The PDK used here is IHP SG13G2 with a modified .lib file: the timing, capacitance and power values were changed, while the .lef, .gds and wire RC files are unchanged. All results below are for the modified .lib, and differ from what the original PDK gives.

## src/rtl/aes128_round_ctrl_if.sv

```systemverilog
// Host-side handshake bundle for the AES-128 round controller.
// The master is the host or consumer side; the slave is the controller.
interface aes128_round_ctrl_if;
  logic in_valid;
  logic in_ready;
  logic out_valid;
  logic out_ready;

  modport master (
    output in_valid,
    output out_ready,
    input  in_ready,
    input  out_valid
  );

  modport slave (
    input  in_valid,
    input  out_ready,
    output in_ready,
    output out_valid
  );
endinterface

```

## src/rtl/aes128_round_ctrl.sv

```systemverilog
// aes128_round_ctrl: iterative sequencer for an AES-128 encryption datapath.
// It accepts one block and issues the load pulse, then launches the initial
// key add and rounds 1..NUM_ROUNDS. Each round occupies ROUND_LAT cycles.
// It then holds completion until the consumer takes the ciphertext.
module aes128_round_ctrl #(
  parameter int ROUND_LAT  = 1,
  parameter int NUM_ROUNDS = 10,
  parameter int CNT_W      = 16
) (
  input  logic               CLK,
  input  logic               RST,
  aes128_round_ctrl_if.slave hs,
  input  logic               abort,
  output logic               dp_load,
  output logic               dp_step,
  output logic [3:0]         round_idx,
  output logic               sub_en,
  output logic               mix_en,
  output logic               key_step,
  output logic               busy,
  output logic [CNT_W-1:0]   blk_count
);

  localparam int               SUB_W      = (ROUND_LAT > 1) ? $clog2(ROUND_LAT) : 1;
  localparam logic [SUB_W-1:0] SUB_LAST   = SUB_W'(ROUND_LAT - 1);
  localparam logic [3:0]       LAST_ROUND = 4'(NUM_ROUNDS);

  typedef enum logic [1:0] {
    S_IDLE = 2'b00,
    S_RUN  = 2'b01,
    S_DONE = 2'b10
  } state_t;

  state_t             state, state_nxt;
  logic [3:0]         round, round_nxt;
  logic [SUB_W-1:0]   sub, sub_nxt;
  logic [CNT_W-1:0]   cnt_nxt;

  // State, round, sub-cycle and completed-block registers.
  // Reset discards any in-flight block.
  always_ff @(posedge CLK or posedge RST) begin
    if (RST) begin
      state     <= S_IDLE;
      round     <= '0;
      sub       <= '0;
      blk_count <= '0;
    end else begin
      state     <= state_nxt;
      round     <= round_nxt;
      sub       <= sub_nxt;
      blk_count <= cnt_nxt;
    end
  end

  // Next-state and output decode.
  // abort has priority over completion, and any unknown encoding falls back to IDLE.
  always_comb begin
    state_nxt    = state;
    round_nxt    = round;
    sub_nxt      = sub;
    cnt_nxt      = blk_count;
    hs.in_ready  = 1'b0;
    hs.out_valid = 1'b0;
    dp_load      = 1'b0;
    dp_step      = 1'b0;
    key_step     = 1'b0;
    sub_en       = 1'b0;
    mix_en       = 1'b0;
    busy         = 1'b0;
    round_idx    = round;

    case (state)
      S_IDLE: begin
        hs.in_ready = !RST;
        if (hs.in_valid && !RST) begin
          dp_load   = 1'b1;
          state_nxt = S_RUN;
          round_nxt = '0;
          sub_nxt   = '0;
        end
      end

      S_RUN: begin
        busy     = 1'b1;
        dp_step  = (sub == '0);
        key_step = (sub == '0) && (round != '0);
        sub_en   = (round != '0);
        mix_en   = (round != '0) && (round != LAST_ROUND);
        if (abort) begin
          state_nxt = S_IDLE;
          round_nxt = '0;
          sub_nxt   = '0;
        end else if (sub == SUB_LAST) begin
          sub_nxt = '0;
          if (round < LAST_ROUND) begin
            round_nxt = round + 4'd1;
          end else begin
            state_nxt = S_DONE;
          end
        end else begin
          sub_nxt = sub + SUB_W'(1);
        end
      end

      S_DONE: begin
        busy         = 1'b1;
        hs.out_valid = 1'b1;
        if (abort) begin
          state_nxt = S_IDLE;
          round_nxt = '0;
          sub_nxt   = '0;
        end else if (hs.out_ready) begin
          state_nxt = S_IDLE;
          round_nxt = '0;
          sub_nxt   = '0;
          cnt_nxt   = blk_count + CNT_W'(1);
        end
      end

      default: begin
        state_nxt = S_IDLE;
        round_nxt = '0;
        sub_nxt   = '0;
      end
    endcase
  end

endmodule
```

## src/flat_wrapper.sv

```systemverilog
// flat-port wrapper written by rule: the top's interface ports become plain ports
module aes128_round_ctrl_flat 
#(
  parameter int ROUND_LAT  = 1,
  parameter int NUM_ROUNDS = 10,
  parameter int CNT_W      = 16
)
  (CLK, RST, abort, dp_load, dp_step, round_idx, sub_en, mix_en, key_step, busy, blk_count, hs_in_valid, hs_out_ready, hs_in_ready, hs_out_valid);
  aes128_round_ctrl_if hs_i ();
  input  logic CLK;
  input  logic RST;
  input  logic abort;
  output logic dp_load;
  output logic dp_step;
  output logic [3:0] round_idx;
  output logic sub_en;
  output logic mix_en;
  output logic key_step;
  output logic busy;
  output logic [CNT_W-1:0] blk_count;
  input wire logic [$bits(hs_i.in_valid)-1:0] hs_in_valid;
  input wire logic [$bits(hs_i.out_ready)-1:0] hs_out_ready;
  output wire logic [$bits(hs_i.in_ready)-1:0] hs_in_ready;
  output wire logic [$bits(hs_i.out_valid)-1:0] hs_out_valid;
  assign hs_i.in_valid = hs_in_valid;
  assign hs_i.out_ready = hs_out_ready;
  assign hs_in_ready = hs_i.in_ready;
  assign hs_out_valid = hs_i.out_valid;
  aes128_round_ctrl #(.ROUND_LAT(ROUND_LAT), .NUM_ROUNDS(NUM_ROUNDS), .CNT_W(CNT_W)) u_core (.CLK(CLK), .RST(RST), .hs(hs_i), .abort(abort), .dp_load(dp_load), .dp_step(dp_step), .round_idx(round_idx), .sub_en(sub_en), .mix_en(mix_en), .key_step(key_step), .busy(busy), .blk_count(blk_count));
endmodule
```

## config.mk

```make
export PLATFORM = ihp-sg13g2
export DESIGN_NAME = aes128_round_ctrl_flat
export DESIGN_NICKNAME = d
export VERILOG_FILES = /design/src/rtl/aes128_round_ctrl_if.sv /design/src/rtl/aes128_round_ctrl.sv /design/src/flat_wrapper.sv
export SDC_FILE = /design/constraint.sdc
export NUM_CORES = 1
export LEC_CHECK = 0
export BUFFER_PORTS_ARGS = -buffer_cell sg13g2_buf_1
export CAP_MARGIN = 30
export CORE_MARGIN = 20
export CORE_UTILIZATION = 45
export CTS_BUF_LIST = sg13g2_buf_4 sg13g2_buf_8 sg13g2_buf_16
export CTS_CLUSTER_SIZE = 7
export DETAILED_ROUTE_END_ITERATION = 16
export GPL_TIMING_DRIVEN = 0
export LIB_FILES = /design/modified/sg13g2_stdcell_typ_1p20V_25C.lib
export PLACE_DENSITY = 0.73
export SYNTH_ARGS = -nofsm -noshare
export SYNTH_HDL_FRONTEND = slang
export SYNTH_SLANG_ARGS = --single-unit
```

## constraint.sdc

```tcl
create_clock -name CLK -period 1.65 [get_ports CLK]
set_input_delay 0.165 -clock CLK [delete_from_list [all_inputs] [get_ports CLK]]
set_output_delay 0.165 -clock CLK [all_outputs]
set_load 0.03 [all_outputs]
```

## ihp-sg13g2_excerpts/config.mk

```make
# Some lines of ihp-sg13g2/config.mk
# The design's config.mk overrides what is set with ?=.
export DONT_USE_CELLS += \
sg13g2_lgcp_1 \
sg13g2_sighold \
sg13g2_slgcp_1 \
sg13g2_dfrbp_2
export IO_PLACER_V ?= Metal2
export IO_PLACER_H ?= Metal3
export CORE_MARGIN ?= 17.5
export PLACE_DENSITY ?= 0.65
export MIN_ROUTING_LAYER    ?= Metal2
export MAX_ROUTING_LAYER    ?= Metal5
```

## ihp-sg13g2_excerpts/tech.lef

```lef
# Some lines of ihp-sg13g2/lef/sg13g2_tech.lef
LAYER Metal1
  TYPE ROUTING ;
  DIRECTION HORIZONTAL ;
  PITCH 0.42 ;
  WIDTH 0.16 ;
END Metal1
LAYER Metal2
  TYPE ROUTING ;
  DIRECTION VERTICAL ;
  PITCH 0.48 ;
  WIDTH 0.20 ;
END Metal2
LAYER Metal3
  TYPE ROUTING ;
  DIRECTION HORIZONTAL ;
  PITCH 0.42 ;
  WIDTH 0.20 ;
END Metal3
LAYER Metal4
  TYPE ROUTING ;
  DIRECTION VERTICAL ;
  PITCH 0.48 ;
  WIDTH 0.20 ;
END Metal4
LAYER Metal5
  TYPE ROUTING ;
  DIRECTION HORIZONTAL ;
  PITCH 0.42 ;
  WIDTH 0.20 ;
END Metal5
# Some lines of ihp-sg13g2/lef/sg13g2_stdcell.lef
SITE CoreSite
  CLASS CORE ;
  SIZE 0.48 BY 3.78 ;
END CoreSite
```

## ihp-sg13g2_excerpts/setRC.tcl

```tcl
# Some lines of ihp-sg13g2/setRC.tcl
# kohm/um and pF/um, for estimates until the routed wires are extracted.
set_layer_rc -layer Metal2 -resistance 2.53519E-03 -capacitance 1.69121E-04
set_layer_rc -layer Metal3 -resistance 1.54329E-03 -capacitance 1.82832E-04
set_layer_rc -layer Metal4 -resistance 6.31424E-04 -capacitance 1.66454E-04
set_layer_rc -layer Metal5 -resistance 6.84051E-04 -capacitance 8.57431E-05
set_wire_rc -signal -resistance 2.07259E-03 -capacitance 1.73072E-04
set_wire_rc -clock -resistance 2.48603E-03 -capacitance 1.44812E-04
```

## ihp-sg13g2_excerpts/modified/cells.lib

```liberty
/* Modified .lib (not the original IHP SG13G2 values) */
/* Excerpt of the modified library that the flow read. Cells: for some kinds of gate, the type with
   the most total area after synthesis of run 1. Some cells of the worst setup path after synthesis
   of run 1 are included. Delay tables are given for some arcs of that path, cut to the rows and
   columns near its slews and loads. Of an arc's conditions, only those that set its delay on the
   path are kept. Further tables are examples, with their first few index points only. Everything
   else is left out. */
/* /design/modified/sg13g2_stdcell_typ_1p20V_25C.lib (modified) */
library (sg13g2_stdcell_typ_1p20V_25C) {
  delay_model : table_lookup;
  capacitive_load_unit (1,pf);
  leakage_power_unit : "1pW";
  time_unit : "1ns";
  voltage_unit : "1V";
  nom_voltage : 1.2;
  power_lut_template (POWER_7x7ds1) {
    variable_1 : input_transition_time;
    variable_2 : total_output_net_capacitance;
  }
  lu_table_template (TIMING_DELAY_7x7ds1) {
    variable_1 : input_net_transition;
    variable_2 : total_output_net_capacitance;
  }
  power_lut_template (passive_POWER_7x1ds1) {
    variable_1 : input_transition_time;
  }
  cell (sg13g2_a21oi_1) {
    area : 9.072;
    cell_leakage_power : 116.767;
    pin (Y) {
      direction : "output";
      function : "!((A1*A2)+B1)";
      timing () {
        related_pin : "A1";
        timing_sense : negative_unate;
        timing_type : combinational;
        cell_rise (TIMING_DELAY_7x7ds1) {
          index_1 ("0.0186, 0.0966");
          index_2 ("0.001, 0.0234");
          values ( \
            "0.0637979, 0.243036", \
            "0.098801, 0.28718" \
          );
        }
      }
    }
    pin (A1) {
      direction : "input";
      capacitance : 0.00316462;
    }
    pin (A2) {
      direction : "input";
      capacitance : 0.00320196;
    }
    pin (B1) {
      direction : "input";
      capacitance : 0.0030222;
    }
  }
  cell (sg13g2_and4_1) {
    area : 14.5152;
    cell_leakage_power : 182.291;
    pin (X) {
      direction : "output";
      function : "(A*B*C*D)";
      timing () {
        related_pin : "A";
        timing_sense : positive_unate;
        timing_type : combinational;
        cell_rise (TIMING_DELAY_7x7ds1) {
          index_1 ("0.0186, 0.0966, 0.174");
          index_2 ("0.001, 0.0234");
          values ( \
            "0.179777, 0.310707", \
            "0.227299, 0.359313", \
            "0.266112, 0.399574" \
          );
        }
      }
    }
    pin (A) {
      direction : "input";
      capacitance : 0.00267784;
    }
    pin (B) {
      direction : "input";
      capacitance : 0.00282024;
    }
    pin (C) {
      direction : "input";
      capacitance : 0.00281504;
    }
    pin (D) {
      direction : "input";
      capacitance : 0.00282404;
    }
  }
  cell (sg13g2_buf_1) {
    area : 7.2576;
    cell_leakage_power : 111.42;
    pin (X) {
      direction : "output";
      function : "A";
      timing () {
        related_pin : "A";
        timing_sense : positive_unate;
        timing_type : combinational;
        cell_rise (TIMING_DELAY_7x7ds1) {
          index_1 ("0.0186, 0.0966, 0.174");
          index_2 ("0.001, 0.0234, 0.039");
          values ( \
            "0.0675932, 0.156828, 0.216092", \
            "0.112845, 0.20295, 0.26231", \
            "0.141152, 0.232259, 0.291506" \
          );
        }
      }
    }
    pin (A) {
      direction : "input";
      capacitance : 0.00301031;
    }
  }
  cell (sg13g2_dfrbpq_1) {
    area : 48.9888;
    cell_leakage_power : 622.83;
    pin (Q) {
      direction : "output";
      function : "IQ";
      timing () {
        related_pin : "CLK";
        timing_sense : non_unate;
        timing_type : rising_edge;
        cell_rise (TIMING_DELAY_7x7ds1) {
          index_1 ("0.0186, 0.0966");
          index_2 ("0.039, 0.0648");
          values ( \
            "0.325793, 0.414193", \
            "0.372855, 0.460815" \
          );
        }
      }
    }
    pin (CLK) {
      direction : "input";
      capacitance : 0.00301895;
      internal_power () {
        rise_power (passive_POWER_7x1ds1) {
          index_1 ("0.0186, 0.0966, 0.174");
          values ( \
            "0.012041, 0.0116199, 0.0116487" \
          );
        }
      }
    }
    pin (D) {
      direction : "input";
      capacitance : 0.00154739;
    }
    pin (RESET_B) {
      direction : "input";
      capacitance : 0.00554446;
    }
    ff (IQ,IQN) {
      clear : "RESET_B'";
      clocked_on : "CLK";
      next_state : "D";
    }
  }
  cell (sg13g2_inv_1) {
    area : 5.4432;
    cell_leakage_power : 115.926;
    pin (Y) {
      direction : "output";
      function : "!(A)";
      timing () {
        related_pin : "A";
        timing_sense : negative_unate;
        timing_type : combinational;
        cell_rise (TIMING_DELAY_7x7ds1) {
          index_1 ("0.0186, 0.0966");
          index_2 ("0.001, 0.0234, 0.039");
          values ( \
            "0.0267341, 0.110366, 0.166578", \
            "0.0517834, 0.165593, 0.224045" \
          );
        }
      }
    }
    pin (A) {
      direction : "input";
      capacitance : 0.00326889;
    }
  }
  cell (sg13g2_mux2_1) {
    area : 18.144;
    cell_leakage_power : 258.656;
    pin (X) {
      direction : "output";
      function : "(!S*A0)+(S*A1)";
      timing () {
        related_pin : "A0";
        timing_sense : positive_unate;
        timing_type : combinational;
        cell_rise (TIMING_DELAY_7x7ds1) {
          index_1 ("0.0186, 0.0966, 0.174");
          index_2 ("0.001, 0.0234, 0.039");
          values ( \
            "0.0738744, 0.139909, 0.181417", \
            "0.107082, 0.173428, 0.215026", \
            "0.12968, 0.196861, 0.238592" \
          );
        }
      }
    }
    pin (A0) {
      direction : "input";
      capacitance : 0.00319763;
    }
    pin (A1) {
      direction : "input";
      capacitance : 0.0033173;
    }
    pin (S) {
      direction : "input";
      capacitance : 0.00580786;
    }
  }
  cell (sg13g2_nand4_1) {
    area : 10.8864;
    cell_leakage_power : 96.1504;
    pin (Y) {
      direction : "output";
      function : "!(A*B*C*D)";
      timing () {
        related_pin : "D";
        timing_sense : negative_unate;
        timing_type : combinational;
        cell_fall (TIMING_DELAY_7x7ds1) {
          index_1 ("0.0966, 0.174, 0.3294, 0.6408");
          index_2 ("0.001, 0.0234");
          values ( \
            "0.117498, 0.313184", \
            "0.13662, 0.338511", \
            "0.164689, 0.382336", \
            "0.202645, 0.456167" \
          );
        }
      }
      internal_power () {
        related_pin : "D";
        rise_power (POWER_7x7ds1) {
          index_1 ("0.0186, 0.0966");
          index_2 ("0.001, 0.0234, 0.039");
          values ( \
            "0.00213608, 0.00210176, 0.00209932", \
            "0.00195102, 0.00202562, 0.00197895" \
          );
        }
      }
    }
    pin (A) {
      direction : "input";
      capacitance : 0.00399073;
    }
    pin (B) {
      direction : "input";
      capacitance : 0.00418437;
    }
    pin (C) {
      direction : "input";
      capacitance : 0.00421041;
    }
    pin (D) {
      direction : "input";
      capacitance : 0.00416908;
    }
  }
  cell (sg13g2_nor2_1) {
    area : 7.2576;
    cell_leakage_power : 117.751;
    pin (Y) {
      direction : "output";
      function : "!(A+B)";
    }
    pin (A) {
      direction : "input";
      capacitance : 0.00310149;
    }
    pin (B) {
      direction : "input";
      capacitance : 0.00297744;
    }
  }
  cell (sg13g2_nor3_2) {
    area : 16.3296;
    pin (Y) {
      direction : "output";
      function : "!(A+B+C)";
      timing () {
        related_pin : "C";
        timing_sense : negative_unate;
        timing_type : combinational;
        cell_rise (TIMING_DELAY_7x7ds1) {
          index_1 ("0.174, 0.3294");
          index_2 ("0.001, 0.0468");
          values ( \
            "0.0896565, 0.335389", \
            "0.110625, 0.398905" \
          );
        }
      }
    }
    pin (A) {
      direction : "input";
      capacitance : 0.00587488;
    }
    pin (B) {
      direction : "input";
      capacitance : 0.00586684;
    }
    pin (C) {
      direction : "input";
      capacitance : 0.00568329;
    }
  }
  cell (sg13g2_o21ai_1) {
    area : 9.072;
    cell_leakage_power : 144.37;
    pin (Y) {
      direction : "output";
      function : "!((A1+A2)*B1)";
      timing () {
        related_pin : "A1";
        timing_sense : negative_unate;
        timing_type : combinational;
        cell_rise (TIMING_DELAY_7x7ds1) {
          index_1 ("0.0186, 0.0966");
          index_2 ("0.001, 0.0234, 0.039");
          values ( \
            "0.114967, 0.384638, 0.569292", \
            "0.163999, 0.440375, 0.625516" \
          );
        }
      }
    }
    pin (A1) {
      direction : "input";
      capacitance : 0.00394471;
    }
    pin (A2) {
      direction : "input";
      capacitance : 0.0039085;
    }
    pin (B1) {
      direction : "input";
      capacitance : 0.00375527;
    }
  }
  cell (sg13g2_or2_1) {
    area : 9.072;
    cell_leakage_power : 206.811;
    pin (X) {
      direction : "output";
      function : "(A+B)";
      timing () {
        related_pin : "A";
        timing_sense : positive_unate;
        timing_type : combinational;
        cell_rise (TIMING_DELAY_7x7ds1) {
          index_1 ("0.0186, 0.0966");
          index_2 ("0.001, 0.0234, 0.039");
          values ( \
            "0.0845501, 0.183511, 0.248661", \
            "0.140296, 0.240042, 0.305271" \
          );
        }
      }
    }
    pin (A) {
      direction : "input";
      capacitance : 0.00333281;
    }
    pin (B) {
      direction : "input";
      capacitance : 0.00310111;
    }
  }
  cell (sg13g2_xnor2_1) {
    area : 14.5152;
    cell_leakage_power : 352.528;
    pin (Y) {
      direction : "output";
      function : "!(A^B)";
      timing () {
        related_pin : "B";
        timing_sense : positive_unate;
        timing_type : combinational;
        when : "A";
        cell_fall (TIMING_DELAY_7x7ds1) {
          index_1 ("0.0186, 0.0966, 0.174");
          index_2 ("0.001, 0.0234, 0.039");
          values ( \
            "0.122298, 0.277423, 0.38558", \
            "0.176729, 0.335956, 0.444487", \
            "0.212072, 0.373266, 0.48176" \
          );
        }
      }
      internal_power () {
        related_pin : "B";
        rise_power (POWER_7x7ds1) {
          index_1 ("0.0186, 0.0966");
          index_2 ("0.001, 0.0234");
          values ( \
            "0.00739783, 0.00736709", \
            "0.00708425, 0.00723086" \
          );
        }
      }
    }
    pin (A) {
      direction : "input";
      capacitance : 0.00775807;
    }
    pin (B) {
      direction : "input";
      capacitance : 0.00702187;
    }
  }
}
```

The following results are with the modified .lib, not the original.
Yosys cells after proc, flatten, opt, wreduce, memory -nomap -nowiden:

Index checks and enable logic that the tools add are counted.

* input bits: 5
* output and inout port bits: 28
* register bits: 23
* word-level logic and storage cells: 58

* add/sub/neg operators: 3
* equal/unequal tests: 8
* reduce and logical (&&, ||, !) cells: 11
* mux-type cells: 29
* bitwise logic cells: 2
* order comparisons: 1

Operator list (number)
* 4-bit two-way mux: 6
* 16-bit by 1-bit adder with 16-bit output (second input constant): 1
* 1-bit two-way mux: 14
* 2-bit two-way mux: 6
* 4-bit case mux with 3 select lines: 1
* 3-bit inequality test (second input constant): 3
* 4-bit AND reduction: 2
* 2-bit case mux with 3 select lines: 1
* 4-bit by 1-bit adder with 4-bit output (second input constant): 1
* 4-bit < comparator (second input constant): 1
* 4-bit inequality test (second input constant): 1
* 4-bit nonzero test: 1
* 1-bit logical AND: 3
* 3-bit by 2-bit inequality test with 1-bit output (second input constant): 1
* 1-bit case mux with 3 select lines: 1
* 3-bit AND reduction: 1
* 2-bit by 1-bit == test with 1-bit output (second input constant): 1
* 2-bit == test (second input constant): 1
* 2-bit logical NOT: 1
* 2-bit by 1-bit inequality test with 1-bit output (second input constant): 1
* 1-bit inverter: 2
* 2-bit AND reduction: 1
* 2-bit OR reduction: 1
* 1-bit adder (second input constant): 1
* 1-bit logical NOT: 1

Longest topological paths before layout:

Gate-level depths: netlist of run 1.

* word-level depth: 5
* depth in mapped cells: 5

Worst setup path after synthesis of run 1:

OpenSTA, ideal clock, no wires.

* kind: reg-to-reg
* from: register u_core.blk_count[0]
* to: register u_core.blk_count[7]
* cell stages (with the launch flop): 5
* data required time: 1.476 ns
* clock period less this slack: 1.498 ns
* arrival time: 1.323 ns
* path buffers: 0
* setup slack: 0.152 ns
* path through: dfrbpq_1 > nand4_1 > nor3_2 > nand4_1 > xnor2_1

* word-level cells in the longest chain between the ends: 1

RTL lines
* start, declared: RTL line aes128_round_ctrl.sv:21 `output logic [CNT_W-1:0] blk_count`
* start signal, assigned: RTL line aes128_round_ctrl.sv:51 `blk_count <= cnt_nxt;`
* 16-bit by 1-bit adder with 16-bit output: RTL line aes128_round_ctrl.sv:116 `cnt_nxt = blk_count + CNT_W'(1);`

Every way passes these cells.
A chain may end at the register's enable or synchronous reset.

Final worst setup path of run 1:

* from: register u_core.round[1], in the netlist u_core.round_idx[1]
* to: register u_core.round[0], in the netlist u_core.round_idx[0]

* word-level cells in the longest chain between the ends: 3

RTL lines
* start, declared: RTL line aes128_round_ctrl.sv:35 `logic [3:0] round, round_nxt;`
* start signal, assigned: RTL line aes128_round_ctrl.sv:49 `round <= round_nxt;`
* 4-bit < comparator: RTL line aes128_round_ctrl.sv:95 `if (round < LAST_ROUND) begin`
* 3-bit by 2-bit inequality test with 1-bit output (no line)
* 4-bit AND reduction (no line)

Every way passes these cells.

Cells and area after synthesis of run 1, for the excerpt's cell types:

Cells by type
* dfrbpq_1: number 22, area of all instances 1077.8 µm²
* xnor2_1: number 15, area of all instances 217.7 µm²
* nand4_1: number 7, area of all instances 76.2 µm²
* o21ai_1: number 8, area of all instances 72.6 µm²
* a21oi_1: number 5, area of all instances 45.4 µm²
* inv_1: number 8, area of all instances 43.5 µm²
* nor2_1: number 5, area of all instances 36.3 µm²
* or2_1: number 4, area of all instances 36.3 µm²
* mux2_1: number 1, area of all instances 18.1 µm²
* nor3_2: number 1, area of all instances 16.3 µm²
* and4_1: number 1, area of all instances 14.5 µm²
* buf_1: number 1, area of all instances 7.3 µm²
* types not in the excerpt (9): number 29, area of all instances 288.5 µm²
* all cells: number 107, area of all instances 1950.5 µm²

Slew, load and delay along the worst setup path after synthesis of run 1:

OpenSTA, ideal clock, no wires.

* kind: reg-to-reg
* clock arrival at the launching flip-flop: 0.0000 ns

Arc by arc
* dfrbpq_1: pins CLK to Q, transitions rise to rise, slew at the input 0.0000 ns, fanout 6, output load 0.0542 pF, cell delay 0.3668 ns, arrival at the output 0.3668 ns
* nand4_1: pins A to Y, transitions rise to fall, slew at the input 0.2787 ns, fanout 2, output load 0.0110 pF, cell delay 0.2365 ns, arrival at the output 0.6033 ns
* nor3_2: pins C to Y, transitions fall to rise, slew at the input 0.2050 ns, fanout 8, output load 0.0369 pF, cell delay 0.2932 ns, arrival at the output 0.8965 ns
* nand4_1: pins D to Y, transitions rise to fall, slew at the input 0.2959 ns, fanout 1, output load 0.0070 pF, cell delay 0.2160 ns, arrival at the output 1.1125 ns
* xnor2_1: pins B to Y, transitions fall to fall, slew at the input 0.1629 ns, fanout 1, output load 0.0016 pF, cell delay 0.2110 ns, arrival at the output 1.3235 ns

* arrival time: 1.3235 ns
* data required time: 1.4757 ns
* setup slack: 0.1522 ns

The following results are with the modified .lib, not the original.
==> flow_metrics.env, run 1 <==
export IMPL_die_area_mm2=0.01120
export IMPL_synth_lib_cells_used_distinct=21
export IMPL_maxCapViolCount=0
export IMPL_rows=16
export IMPL_i_o_pin_total=33
export IMPL_cts_max_path_buffers=2
export IMPL_worstSetupEndpointType="register"
export IMPL_place_detailed_hpwl_um=2802
export IMPL_power_frac_comb_pct=9.6
export IMPL_power_leakage_nw=162.8
export IMPL_postCtsHoldBufs=0
export IMPL_maximum_number_of_pins_on_one_net_before_global_route_repair=9
export IMPL_wl_per_cell_um=22.80
export IMPL_psw_mw=0.2253
export IMPL_floorplan_die_width_um=105.8
export IMPL_drv_fanout=0
export IMPL_synth_seq_cells=22
export IMPL_r2r_slack_ns=0.12
export IMPL_min_period_over_period_pct=92.55
export IMPL_design_core_area_mm2=0.003948
export IMPL_setup_worst_path_class="register to register"
export IMPL_syn_mean_instance_area_um2=18.23
export IMPL_num_tap_cells=0
export IMPL_synth_area_mm2=0.001950
export IMPL_nFillCells=226
export IMPL_hold_class="primary input to register"
export IMPL_dpl_worst_slack_ns=0.1389
export IMPL_clockRootBuffer="buf_4"
export IMPL_fin_skew_ns=0.005326
export IMPL_drc_errors=0
export IMPL_buffer_ports_inserted=32
export IMPL_reg2reg_to="u_core.round_idx[0]"
export IMPL_grt_pass1_vias=819
export IMPL_cts_htree_levels=2
export IMPL_clock_latency_ns=0.27
export IMPL_power_total_mw=1.173
export IMPL_clock_tree_from_tritoncts="done"
export IMPL_power_share_clock_pct=19.9
export IMPL_layout_drive_gt1_share_pct=5.882
export IMPL_floorplan_die_height_um=105.8
export IMPL_globalRouteTotalUtil_pct=4.536
export IMPL_arrival_ns=1.62
export IMPL_gpl_final_weighted_congestion=0.5353
export IMPL_yosysWarnings=1
export IMPL_synth_sequential_area_ratio_pct=55.26
export IMPL_tritoncts_num_sinks=22
export IMPL_synthCells=107
export IMPL_seq_power_share_pct=70.5
export IMPL_fin_nets=158
export IMPL_netlist_area_leader_share_pct=55.26
export IMPL_syn_to_final_growth_pct=19.07
export IMPL_p_int_mw=0.9477
export IMPL_detailroute_via_count=851
export IMPL_final_min_clock_period_ns=1.527
export IMPL_crit_fanout=7
export IMPL_ir_drop_mv=1.467
export IMPL_timing_final_setup_violations=0
export IMPL_route_antenna_remaining_nets=0
export IMPL_synthFlopType="dfrbpq_1"
export IMPL_slew_violations=0
export IMPL_power_per_cell_area_mw_per_mm2=505.2
export IMPL_min_delay_start="abort"
export IMPL_cells_taking_the_most_area_after_synthesis="dfrbpq_1 55%, xnor2_1 11%, nand4_1 3.9%"
export IMPL_final_hold_viol_count=0
export IMPL_drt_iter0_markers=52
export IMPL_worst_hold_margin_ns=0.1766
export IMPL_sw_frac_of_total_pct=19.20
export IMPL_floorplan_initialDensity_pct=49.40
export IMPL_worst_r2r_startpoint="u_core.round_idx[1]"
export IMPL_synth_top_cells_by_count="22 x dfrbpq_1, 15 x xnor2_1, 8 x inv_1, 8 x nand3_1, 8 x o21ai_1"
export IMPL_pnr_worst_setup_slack_ns=0.1229
export IMPL_numCtsBuffers=5
export IMPL_clk_pin_slew_ns=0.06
export IMPL_avgViaCountPerCell=5.562
export IMPL_setup_worst_path_start="u_core.round_idx[1]"
export IMPL_max_freq_mhz=654.8
export IMPL_worst_slew_margin_rel_pct=82.33
export IMPL_min_delay_path_depth=2
export IMPL_grt_first_pass_wirelength_um=5479
export IMPL_worst_r2r_cell_count=4
export IMPL_initial_antenna_violation_count=0
export IMPL_multi_input_comb_area_um2=827.4
export IMPL_synthDominantAreaCellType="dfrbpq_1"
export IMPL_grt_overflow=0
export IMPL_drt_pass1_iter_count=4
export IMPL_worst_endpoint_required_time_ns=1.75
export IMPL_run_status="complete, no violations"
export IMPL_routed_wirelength_um=3489
export IMPL_n_antenna_cell=0
export IMPL_synth_most_common_cell="dfrbpq_1"
export IMPL_storage_cell_area_mm2=0.001078
export IMPL_cp_start_kind="register"
export IMPL_mappedNetlistNets=112
export IMPL_hold_end="u_core.state[1]"
export IMPL_post_route_setup_tns_ns=0
export IMPL_tightestPinTransition_ns=0.4432
final cells by class:
type                    instances  area share (%)
clock buffers                   5           3.125
inverters                       8           1.875
clock inverters                 2          0.4688
flip-flops and latches         22           46.41
repair buffers                 39           12.19
multi-input cells              76           35.63
plain buffers                   1          0.3125
registers in the layout, indices dropped and copies added, names as in the netlist:
register / count
u_core.blk_count: 16
u_core.round_idx: 4
u_core.state: 2
placed cells by master, fill, tap and decap left out:
master | Yosys | routed
nand2_1 | 7 | 7
xor2_1 | 3 | 3
buf_4 | 0 | 5
dfrbpq_1 | 22 | 22
nand3b_1 | 1 | 1
nor3_2 | 1 | 1
xnor2_1 | 15 | 15
nor4_2 | 1 | 1
mux2_1 | 1 | 1
a21oi_1 | 5 | 5
nand3_1 | 8 | 8
nand2b_2 | 1 | 2
buf_1 | 1 | 40
nand4_1 | 7 | 7
inv_1 | 8 | 10
nand2b_1 | 3 | 2
and2_1 | 1 | 1
nor2_1 | 5 | 5
nor3_1 | 4 | 4
and4_1 | 1 | 1
o21ai_1 | 8 | 8
or2_1 | 4 | 4
worst max path at each step:
stage / end / slack (ns) / cells after the start
2_1_floorplan: u_core.blk_count[7] / 0.15 / 4
3_3_place_gp: u_core.blk_count[15] / 0.17 / 4
3_5_place_dp: u_core.blk_count[7] / 0.14 / 4
4_1_cts: sub_en / 0.05 / 4
5_1_grt: u_core.blk_count[7] / -0.0004 / 4
6_report: u_core.round_idx[0] / 0.12 / 4
stage by stage:
stage / std cells / cell area, um2 / util [%]
final: 153 / 2322 / 58.82
after global routing: 153 / 2322 / 58.82
after CTS: 150 / 2295 / 58.13
after detailed placement: 143 / 2212 / 56.02
after global placement: 139 / 2183 / 55.28
after floorplan: 107 / 1950 / -
metal layers:
layer	global-route usage, %	vias to the layer above	wire length, um
Metal1	-	472	-
Metal2	11.49	369	1838
Metal3	7.207	10	1616
Metal4	0	0	34
Metal5	0	-	0
cell families (layout without fill, tap and decap cells):
kind of cell / Yosys count / in the layout / synth area share, %
xor gates and xnor gates: 18 / 18 / 13.40
buffers and inverters: 9 / 55 / 2.605
AOI/OAI and AO/OA: 13 / 13 / 6.047
DFF: 22 / 22 / 55.26
and+or+nand+nor: 44 / 44 / 21.77
muxes: 1 / 1 / 0.9302
worst max-delay path, cell delays in order, from the launching register on:
cell	delay [ns]
dfrbpq_1	0.32
o21ai_1	0.47
and4_1	0.39
a21oi_1	0.07
o21ai_1	0.10
power by group through the flow:
stage | Clock, mW | Sequential, mW | Combinational, mW
after global placement | 0 | 0.840 | 0.110
after detailed placement | 0 | 0.841 | 0.114
after CTS | 0.239 | 0.826 | 0.115
final | 0.233 | 0.827 | 0.113
after floorplan | 0 | 0.851 | 0.0655
after global routing | 0.257 | 0.829 | 0.123
what timing repair did:
item,in CTS,in global routing
resized for setup,0,1
setup buffers,0,3
setup endpoints to repair,0,2
No activity file was read; power rests on OpenSTA's default activity.
==> run 2: changes to the inputs <==
Settings changed: CORE_ASPECT_RATIO from default to 1.1.
The following results are with the modified .lib, not the original.
==> run 2 against run 1 <==
Effect of this change:
- cell area fell by 0.86%
- sequential share of layout area rose by 0.40 points
- wire length fell by 0.40%
- total power barely moved
- count of clock-buffer cells in the layout did not move
- largest cell class unchanged
- highest routed layer unchanged
==> flow_metrics.env, run 2 (synthesis gave the netlist of run 1 again) <==
export IMPL_buffer_ports_inserted=32
export IMPL_gpl_final_weighted_congestion=0.5225
export IMPL_setup_worst_path_class="register to register"
export IMPL_postCtsHoldBufs=0
export IMPL_worst_slew_margin_rel_pct=85.84
export IMPL_floorplan_die_width_um=102.8
export IMPL_num_tap_cells=0
export IMPL_run_status="complete, no violations"
export IMPL_i_o_pin_total=33
export IMPL_global_route_peak_usage_layer="Metal2"
export IMPL_clk_pin_slew_ns=0.06
export IMPL_crit_fanout=8
export IMPL_tightestPinTransition_ns=0.3552
export IMPL_globalRouteTotalUtil_pct=4.458
export IMPL_maximum_number_of_pins_on_one_net_before_global_route_repair=9
export IMPL_worst_endpoint_required_time_ns=1.76
export IMPL_avgViaCountPerCell=5.893
export IMPL_wl_per_cell_um=23.17
export IMPL_maxCapViolCount=0
export IMPL_die_area_mm2=0.01121
export IMPL_worst_path_buf_inv=0
export IMPL_global_route_usage_metal3_pct=7.483
export IMPL_clock_latency_ns=0.27
export IMPL_floorplan_initialDensity_pct=48.64
export IMPL_tritoncts_num_sinks=22
export IMPL_design_core_area_mm2=0.004010
export IMPL_fin_nets=155
export IMPL_groute_layer_metal4_usage_pct=0.04281
export IMPL_n_antenna_cell=0
export IMPL_dpl_cell_area_mm2=0.002205
export IMPL_clock_tree_from_tritoncts="done"
export IMPL_clockRootBuffer="buf_4"
export IMPL_critical_path_depth=4
export IMPL_floorplan_die_height_um=109.1
export IMPL_cp_cell_sequence="nand4_1, nor3_2, nand4_1, xnor2_1"
export IMPL_drt_pass1_iter_count=4
export IMPL_cp_start_kind="register"
export IMPL_routed_wirelength_um=3475
export IMPL_power_total_mw=1.172
export IMPL_min_period_over_period_pct=92.88
export IMPL_grt_first_pass_wirelength_um=5472
export IMPL_critical_path_max_stage_delay_ns=0.35
export IMPL_drv_fanout=0
export IMPL_hold_class="primary input to register"
export IMPL_post_route_setup_tns_ns=0
export IMPL_largest_register_ff_count=16
export IMPL_detailroute_via_count=884
export IMPL_min_delay_path_depth=2
export IMPL_worstSetupEndpointType="register"
export IMPL_numCtsBuffers=5
export IMPL_cts_max_path_buffers=2
export IMPL_cts_htree_levels=2
export IMPL_most_common_layout_cells="36 x buf_1, 22 x dfrbpq_1, 15 x xnor2_1, 10 x inv_1"
export IMPL_place_detailed_hpwl_um=2687
export IMPL_worst_r2r_cell_count=4
export IMPL_rows=17
export IMPL_final_min_clock_period_ns=1.533
export IMPL_critPathTopFamily="simple AND/OR/NAND/NOR gates"
export IMPL_ir_drop_mv=5.605
export IMPL_initial_antenna_violation_count=0
export IMPL_timing_final_setup_violations=0
export IMPL_most_frequent_standard_cell_in_the_layout_excluding_fill_and_tap_cells="buf_1"
export IMPL_final_cells=150
export IMPL_power_per_cell_area_mw_per_mm2=509.2
export IMPL_max_freq_mhz=652.5
export IMPL_arrival_ns=1.64
export IMPL_numPlacedInstances=142
export IMPL_registers_top_by_ff_count="u_core.blk_count"
export IMPL_layout_drive_gt1_share_pct=6.667
export IMPL_cpMaxStageDelayCell="nor3_2"
export IMPL_grt_pass1_vias=838
export IMPL_grt_overflow=0
export IMPL_syn_to_final_growth_pct=18.05
export IMPL_critPathMostFrequentCell="nand4_1"
export IMPL_rsz0062_at_grt="no"
export IMPL_drc_errors=0
export IMPL_slew_violations=0
export IMPL_fin_skew_ns=0.004121
export IMPL_power_leakage_nw=175.1
export IMPL_gr_usage_metal2_pct=10.70
export IMPL_route_antenna_remaining_nets=0
export IMPL_layout_cell_area_non_filler_mm2=0.002302
export IMPL_final_hold_viol_count=0
export IMPL_drt_iter0_markers=45
==> run 2: cell types whose count changed in the layout (fill, tap and decap cells not counted) <==
cell	change
buf_1	-4
buf_2	+1
==> run 2: per-layer routing <==
| layer | up-vias | part of all wire, % | routed length, um |
|---|---|---|---|
| Metal5 | - | 0 | 0 |
| Metal4 | 0 | 2.4 | 84 |
| Metal3 | 22 | 47 | 1650 |
| Metal2 | 393 | 50 | 1740 |
| Metal1 | 469 | - | - |
==> run 2: layout make-up <==
| cell class | count | area, um2 |
|---|---|---|
| fill | 218 | 1707 |
| timing repair buffer | 36 | 263.1 |
| clock inverter | 2 | 10.89 |
| buffer | 1 | 7.258 |
| clock buffer | 5 | 72.58 |
| inverter | 8 | 43.55 |
| sequential | 22 | 1078 |
| multi-input combinational | 76 | 827.4 |
==> run 2: worst register-to-register path: cells and delay by family, from the launching register on <==
kind | cells | stage delay (ns)
DFF | 1 | 0.33
and+or+nand+nor | 3 | 0.80
xor gates and xnor gates | 1 | 0.23
==> run 2: timing repair <==
item                                    in CTS  in global routing
resized for setup                            0                  2
endpoints found under the setup margin       0                  2
setup buffers                                0                  1
==> run 2: worst paths after layout <==
check,startpoint,endpoint,slack [ns]
min,abort,u_core.state[1],0.19
min in group asynchronous,RST,u_core.blk_count[5],0.59
min reg2reg,u_core.blk_count[15],u_core.blk_count[15],0.43
max reg2reg,u_core.blk_count[0],u_core.blk_count[15],0.12
max in group asynchronous,RST,u_core.blk_count[4],0.63
max,u_core.blk_count[0],u_core.blk_count[15],0.12
==> run 2: report_power, final <==
group | switching [mW] | internal (mW)
registers | 0.0224 | 0.805
logic | 0.0804 | 0.0333
clock network | 0.121 | 0.110
==> run 2: per-stage QoR <==
step                      hold WS [ns]  utilization, %  setup WS, ns
after CTS                       0.1712           57.06       0.03032
after global routing            0.1818           57.42     0.0006352
after floorplan                 0.2340               -        0.1522
after detailed placement        0.4049           54.98        0.1254
after global placement          0.3957           54.43        0.1653
final                           0.1859           57.42        0.1175
